[src/rtl/mul24_arbiter.sv]
// Round-robin sharing of one fixed-latency, non-stallable multiplier core between two requesters.
// Optional performance counters are built when MUL24_ARBITER_PERF_EN is defined.
module mul24_arbiter_fifo #(
  parameter int DW    = 48,
  parameter int DEPTH = 4
) (
  input  logic          clk,
  input  logic          rst,
  input  logic          wr,
  input  logic [DW-1:0] wdata,
  input  logic          rd,
  output logic          valid,
  output logic [DW-1:0] head
);
  localparam int PW = (DEPTH > 1) ? $clog2(DEPTH) : 1;
  localparam int CW = $clog2(DEPTH + 1);

  logic [DEPTH-1:0][DW-1:0] mem;
  logic [PW-1:0]            wptr, rptr;
  logic [CW-1:0]            cnt;

  function automatic logic [PW-1:0] nxt(input logic [PW-1:0] p);
    return (p == PW'(DEPTH - 1)) ? '0 : p + PW'(1);
  endfunction

  assign valid = (cnt != '0);
  assign head  = mem[rptr];

  // No full check: upstream credits keep writes within DEPTH.
  always_ff @(posedge clk) begin
    if (!rst) begin
      wptr <= '0;
      rptr <= '0;
      cnt  <= '0;
    end else begin
      if (wr) begin
        mem[wptr] <= wdata;
        wptr      <= nxt(wptr);
      end
      if (rd) rptr <= nxt(rptr);
      case ({wr, rd})
        2'b10:   cnt <= cnt + CW'(1);
        2'b01:   cnt <= cnt - CW'(1);
        default: ;
      endcase
    end
  end
endmodule

module mul24_arbiter #(
  parameter int W     = 24,
  parameter int LAT   = 3,
  parameter int DEPTH = 4
) (
  input  logic           clk,
  input  logic           rst,
  input  logic           r0_valid,
  output logic           r0_ready,
  input  logic [W-1:0]   r0_a,
  input  logic [W-1:0]   r0_b,
  input  logic           r1_valid,
  output logic           r1_ready,
  input  logic [W-1:0]   r1_a,
  input  logic [W-1:0]   r1_b,
  output logic           res0_valid,
  input  logic           res0_ready,
  output logic [2*W-1:0] res0_p,
  output logic           res1_valid,
  input  logic           res1_ready,
  output logic [2*W-1:0] res1_p,
  output logic           mul_valid,
  output logic [W-1:0]   mul_a,
  output logic [W-1:0]   mul_b,
  input  logic [2*W-1:0] mul_p,
  output logic           busy,
  output logic [31:0]    perf_issue0,
  output logic [31:0]    perf_issue1,
  output logic [31:0]    perf_stall
);
  localparam int NUM_REQ = 2;
  localparam int CW      = $clog2(DEPTH + 1);

  logic [NUM_REQ-1:0]             req_valid, eligible, grant, pop, wr;
  logic [NUM_REQ-1:0][W-1:0]      req_a, req_b;
  logic [NUM_REQ-1:0][CW-1:0]     credit;
  logic [NUM_REQ-1:0]             res_valid, res_ready;
  logic [NUM_REQ-1:0][2*W-1:0]    res_p;
  logic                           last_grant, sel;
  logic [LAT:0]                   vld_pipe, tag_pipe;

  assign req_valid = {r1_valid, r0_valid};
  assign req_a     = {r1_a, r0_a};
  assign req_b     = {r1_b, r0_b};
  assign res_ready = {res1_ready, res0_ready};
  assign {res1_valid, res0_valid} = res_valid;
  assign res0_p    = res_p[0];
  assign res1_p    = res_p[1];

  // grant is only raised with valid, so grant doubles as the handshake.
  always_comb begin
    grant = '0;
    for (int i = 0; i < NUM_REQ; i++)
      eligible[i] = rst & req_valid[i] & (credit[i] < CW'(DEPTH));
    if (&eligible) grant = last_grant ? 2'b01 : 2'b10;
    else           grant = eligible;
  end

  assign r0_ready  = grant[0];
  assign r1_ready  = grant[1];
  assign sel       = grant[1];
  assign mul_valid = vld_pipe[0];

  // Stage k holds the entry issued k cycles ago; stage LAT lines up with mul_p.
  always_ff @(posedge clk) begin
    if (!rst) begin
      vld_pipe   <= '0;
      tag_pipe   <= '0;
      mul_a      <= '0;
      mul_b      <= '0;
      last_grant <= 1'b1;
    end else begin
      vld_pipe <= {vld_pipe[LAT-1:0], |grant};
      tag_pipe <= {tag_pipe[LAT-1:0], sel};
      if (|grant) begin
        mul_a      <= req_a[sel];
        mul_b      <= req_b[sel];
        last_grant <= sel;
      end
    end
  end

  for (genvar i = 0; i < NUM_REQ; i++) begin : g_req
    logic [CW-1:0] cred;

    assign wr[i]     = vld_pipe[LAT] & (int'(tag_pipe[LAT]) == i);
    assign pop[i]    = res_valid[i] & res_ready[i];
    assign credit[i] = cred;

    always_ff @(posedge clk) begin
      if (!rst) cred <= '0;
      else case ({grant[i], pop[i]})
        2'b10:   cred <= cred + CW'(1);
        2'b01:   cred <= cred - CW'(1);
        default: ;
      endcase
    end

    mul24_arbiter_fifo #(.DW(2*W), .DEPTH(DEPTH)) u_fifo (
      .clk   (clk),
      .rst   (rst),
      .wr    (wr[i]),
      .wdata (mul_p),
      .rd    (pop[i]),
      .valid (res_valid[i]),
      .head  (res_p[i])
    );
  end

  assign busy = (credit[0] != '0) | (credit[1] != '0);

`ifdef MUL24_ARBITER_PERF_EN
  logic [31:0] cnt_issue0, cnt_issue1, cnt_stall;

  always_ff @(posedge clk) begin
    if (!rst) begin
      cnt_issue0 <= '0;
      cnt_issue1 <= '0;
      cnt_stall  <= '0;
    end else begin
      if (grant[0]) cnt_issue0 <= cnt_issue0 + 32'd1;
      if (grant[1]) cnt_issue1 <= cnt_issue1 + 32'd1;
      if (|(req_valid & ~grant)) cnt_stall <= cnt_stall + 32'd1;
    end
  end

  assign perf_issue0 = cnt_issue0;
  assign perf_issue1 = cnt_issue1;
  assign perf_stall  = cnt_stall;
`else
  assign perf_issue0 = '0;
  assign perf_issue1 = '0;
  assign perf_stall  = '0;
`endif
endmodule

[config.mk]
export PLATFORM = asap7
export DESIGN_NAME = mul24_arbiter
export DESIGN_NICKNAME = d
export VERILOG_FILES = /design/src/rtl/mul24_arbiter.sv
export SDC_FILE = /design/constraint.sdc
export NUM_CORES = 1
export LEC_CHECK = 0
export BUFFER_PORTS_ARGS = -buffer_cell BUFx2_ASAP7_75t_R
export CAP_MARGIN = 20
export CELL_PAD_IN_SITES_DETAIL_PLACEMENT = 1
export CELL_PAD_IN_SITES_GLOBAL_PLACEMENT = 1
export CORE_MARGIN = 2.5
export CORE_UTILIZATION = 45
export CORNER = BC
export DETAILED_ROUTE_END_ITERATION = 16
export PLACE_DENSITY = 0.89
export SYNTH_ARGS = -nofsm -noshare
export SYNTH_HDL_FRONTEND = slang
export SYNTH_HIERARCHICAL = 1
export SYNTH_MINIMUM_KEEP_SIZE = 0
export SYNTH_SLANG_ARGS = --single-unit
[constraint.sdc]
# times in ps, capacitances in fF
create_clock -name clk -period 250 [get_ports clk]
set_input_delay 25 -clock clk [delete_from_list [all_inputs] [get_ports clk]]
set_output_delay 25 -clock clk [all_outputs]
set_load 2 [all_outputs]
# After elaboration in Yosys (flattened, before gate mapping)
# Index checks and enable logic that the tools add are counted.
# word_totals
in_bits,150
ff_bits,461
# classes
n_eq_ne,12
addsub,12
bitwise_logic,10
magnitude_cmp,9
n_reduce_logical,14
muxes,24
# ops
cell,n
$bwmux W192,2
$bmux W48 S2,2
$demux W48 S2,2
$mux W48,4
$mux W24,4
$pmux W3 S2,4
$eq A2 B2 Y1 const B,8
$add A3 B1 Y3 const B,4
$lt A2 B3 Y1 const B,4
$mux W2,6
$reduce_bool A3 Y1,4
$sub A3 B1 Y3 const B,4
$add A2 B1 Y2 const B,4
$and A1 B1 Y1,8
$eq A2 B1 Y1 const B,4
$reduce_bool A2 Y1,4
$lt A3 B3 Y1 const B,2
$reduce_and A2 Y1,3
$ge A2 B1 Y1 const B,2
$logic_and A1 B1 Y1,2
$lt A1 B2 Y1 const B,1
$reduce_or A2 Y1,1
$not A1 Y1,1
$or A1 B1 Y1,1

# Longest topological paths before layout
# logic_depth
word_depth,6
ltp_mapped,8

# By module
# The synthesis kept the hierarchy.
# by_module_without_submodules
mod,instances,area_per_inst_um2,cells_each,seq_area_each_um2
mul24_arbiter_fifo,2,133.859,1035,58.028
mul24_arbiter,1,52.692,453,18.371

# Worst setup path after synthesis
# No wires, ideal clock.
# synth_path
path_type,flip-flop to flip-flop
startpoint,reg g_req[1].u_fifo.cnt[1]
endpoint,reg g_req[1].u_fifo.cnt[1]
stages_incl_launch_ff,9
required_ps,235.0
synth_period_minus_slack_ps,202.5
slack_ps,47.5
n_path_buf,0
t_arrival_ps,187.5
cell_sequence,DFFHQNx1 -> AND3x1 -> INVx1 -> NAND2x1 -> INVx1 -> INVx1 -> AND3x1 -> OA21x2 -> OA21x2
# synth_via
elab_chain_cells,4
elab_cells_between_ends,8
cone_classes,2 x add/sub; 2 x eq/ne; 1 x mux; 1 x bitwise; 2 x reduce/logical
# synth_rtl
item,line_no,source
"start, declared",20,logic [CW-1:0] cnt;
"start signal, assigned",42,2'b10: cnt <= cnt + CW'(1);
"start signal, assigned",43,2'b01: cnt <= cnt - CW'(1);
$reduce_bool A3 Y1 (*),26,assign valid = (cnt != '0);
via res1_valid,68,"output logic res1_valid,"
$and A1 B1 Y1 (*),136,assign pop[i] = res_valid[i] & res_ready[i];
via pop[1],83,"logic [NUM_REQ-1:0] req_valid, eligible, grant, pop, wr;"
$eq A2 B1 Y1 / $eq A2 B2 Y1 (equally long branches),41,"case ({wr, rd})"
$pmux W3 S2 / $reduce_bool A2 Y1 (equally long branches),-,
# Mark *: on every way through the listed nets, which the timed path passes. The rest lies on a longest branch.
# A chain may end at the register's enable or synchronous reset.

# Final worst setup path
# layout_path
startpoint,reg g_req[0].u_fifo.rptr[0]
endpoint,out res0_p[17]
# layout_via
elab_chain_cells,2
# layout_rtl
item,line_no,source
"start, declared",19,"logic [PW-1:0] wptr, rptr;"
"start signal, assigned",40,if (rd) rptr <= nxt(rptr);
$bmux W48 S2,27,assign head = mem[rptr];
$mux W48 (implied by the code),27,
"end, declared",67,"output logic [2*W-1:0] res0_p,"
# No other way between the ends. The select of a mux whose other input is x is not followed.

==> flow_metrics.py <==
metrics = {
    "setup_path": {
        "path_max_fanout": 19,
        "critPathKind": "reg2out",
        "crit_path_start_kind": "flop",
        "worstPathRequired_ps": 225,
        "end_kind": "primary output",
        "worst_ep_arrival_time_ps": 248,
    },
    "layout": {
        "layout.cells.non_filler": 3381,
        "design_area_um2": 379.4,
        "final_util_pct": 53.86,
        "num-nets-final": 3269,
        "final_common_cell": "BUFx2",
        "nFillCells": 4935,
        "num_antenna_cells": 0,
        "syn_to_final_growth_pct": 18.41,
        "layout_common_cells": "BUFx2 (566), NOR2x1 (486), DFFHQNx1 (459)",
        "post_route_cells_drive_above_1_share_pct": 40.32,
    },
    "floorplanning": {
        "core_area_um2": 704.4,
        "die_area_um2": 1004,
        "initial_core_util_pct": 45.49,
        "die_h_um": 31.68,
        "die_w_um": 31.68,
        "io_pins": 396,
        "rows": 98,
    },
    "run_status": {
        "status": "finished with violations",
        "violations": "setup timing",
    },
    "clocking": {
        "path_clk_slew_ps": 16,
        "cts_buffer_depth": 3,
        "clk_latency_ps": 73,
        "htree_levels": 1,
        "clockRootBuffer": "BUFx8",
        "cts.sinks": 461,
        "cts_tree": "built",
        "cts_buffers": 25,
    },
    "sta": {
        "fmax_mhz": 3661,
        "whs_ps": 1.600,
        "finalSetupViolations": 103,
        "maxSlewViolCount": 0,
        "finalCritPeriodShare_pct": 109.3,
        "worst_pin_slew_ps": 225.1,
        "final.setup_skew_ps": 6.670,
        "layout_setup_ws_ps": -23.15,
        "fin_setup_tns_ps": -1620,
        "grt_setup_unrepaired": "true",
        "final.min_clock_period_ps": 273.2,
        "finalHoldViolCount": 0,
        "slew_headroom_pct": 29.67,
    },
    "drt": {
        "viasPerCell": 7.219,
        "drtIter0Drc": 498,
        "routed_wl_um": 9410,
        "drtPass1Iterations": 5,
        "detail-route-antenna-nets": 0,
        "routedWlPerCell_um": 2.783,
        "num_vias": 24410,
        "drc": 0,
    },
    "logic_synthesis": {
        "synth.area.top_cells": "DFFHQNx1 (42%), NOR2x1 (13%), AO21x1 (11%)",
        "postSynthCellCount": 2523,
        "seq_area_frac_synth_pct": 41.95,
        "syn_area_per_cell_um2": 0.1270,
        "ys_seq_elements": 461,
        "yosys.area.top_type": "DFFHQNx1",
        "yosysUniqueCellTypes": 30,
        "syn_area_um2": 320.4,
        "yosys_warnings": 34,
        "yosys.area.top_type_share_pct": 41.95,
    },
    "grt": {
        "grt_pass1_wl_um": 13770,
        "gr-total-overflow": 0,
        "grt_max_degree": 61,
        "grtUsageTotal_pct": 10.65,
        "grt_pass1_vias": 24140,
    },
    "pwr": {
        "peakVddDrop_mv": 12.35,
        "p_leak_nw": 261.3,
        "power_density_nw_per_um2": 25560,
    },
    "place": {
        "place_hpwl_um": 5589,
        "gp_congestion": 0.5550,
        "port_buffers": 299,
        "placed_area_um2": 331.3,
        "numPlacedInstances": 2949,
    },
    "worst_hold_path": {
        "hold_class": "in2reg",
    },
    "run": {
        "drv_cap": 0,
    },
}
[final timing paths]
| path | start | to | slack (ps) | cells after the start |
|---|---|---|---|---|
| worst max-delay path | g_req[0].u_fifo/rptr[0] | res0_p[17] | -23 | 6 |
| worst min-delay path | mul_p[18] | g_req[0].u_fifo/mem[114] | 2 | 4 |
| worst max register to register | vld_pipe[3] | g_req[0].u_fifo/mem[98] | -9 | 7 |
| worst min register to register | vld_pipe[1] | vld_pipe[2] | 30 | 1 |
[stage by stage]
stage               setup WS, ps  total power [mW]
global route              -32.87             9.965
floorplan                  47.48             5.951
global placement           40.88             6.783
detailed placement         39.82             6.836
CTS                       -21.20             9.587
finish                    -23.15             9.698
[Yosys cell counts (all sizes together)]
master	instances
AND2	16
AND3	18
AND4	13
AO21	631
AO22	50
AOI21	2
AOI211	1
AOI221	2
BUF	284
DFFHQN	461
INV	271
NAND2	102
NAND3	1
NOR2	487
NOR3	2
OA21	5
OA211	145
OAI21	5
OR2	4
OR3	4
OR4	6
TIELO	1
XNOR2	12
[cell families after synthesis]
logic type,share of synthesized area (%)
flip-flops,41.95
other,0.01365
buffers and inverters,13.17
AO/OA/AOI/OAI,26.24
XOR/XNOR,0.6007
AND/OR/NAND/NOR,18.02
[per-layer routing]
metal | vias up | wire length, µm | track usage [%]
M1 | 9227 | - | -
M4 | 316 | 1086 | 3.905
M7 | - | 0 | 0
M5 | 2 | 391 | 2.484
M6 | 0 | 3 | 0
M3 | 1501 | 4779 | 23.65
M2 | 13360 | 3149 | 21.38
[power by group]
part | internal [mW] | leakage, nW | switching [mW]
Sequential | 3.22 | 62.0 | 0.213
Combinational | 2.19 | 189 | 1.91
Clock | 1.14 | 10.3 | 1.02
[critical path, stage by stage (launching register included)]
cell and delay (ps):
DFFHQNx3 60, BUFx12f 21, BUFx12f 18, NAND2x1 7, OA211x2 26, AO21x1 17
BUFx3 15
[registers in the layout, indices dropped and copies added (netlist names)]
signal and cells:
g_req.cred 6, g_req.u_fifo/rptr 4, last_grant 1, mul_a 24, g_req.u_fifo/wptr 4, mul_b 24
g_req.u_fifo/cnt 6, g_req.u_fifo/mem 384, vld_pipe 4, tag_pipe 4
[cell type report]
| type | count | area (µm²) | share of cell area (%) |
|---|---|---|---|
| repair buffers | 758 | 65.45 | 17.25 |
| well taps | 246 | 7.173 | 1.891 |
| multi-input cells | 1506 | 145.5 | 38.35 |
| clock inverters | 6 | 0.7727 | 0.2037 |
| flip-flops and latches | 461 | 134.5 | 35.45 |
| clock buffers | 37 | 9.958 | 2.625 |
| tie cells | 96 | 4.199 | 1.107 |
| inverters | 271 | 11.87 | 3.128 |
[repair_timing]
action,CTS,global route
hold buffers,346,0
pin swaps,19,26
gates resized for setup,186,31
cloned,19,8
hold endpoints to repair,450,0
setup buffers,13,4
setup endpoints to repair,98,103
(Power assumes the default switching activity.)
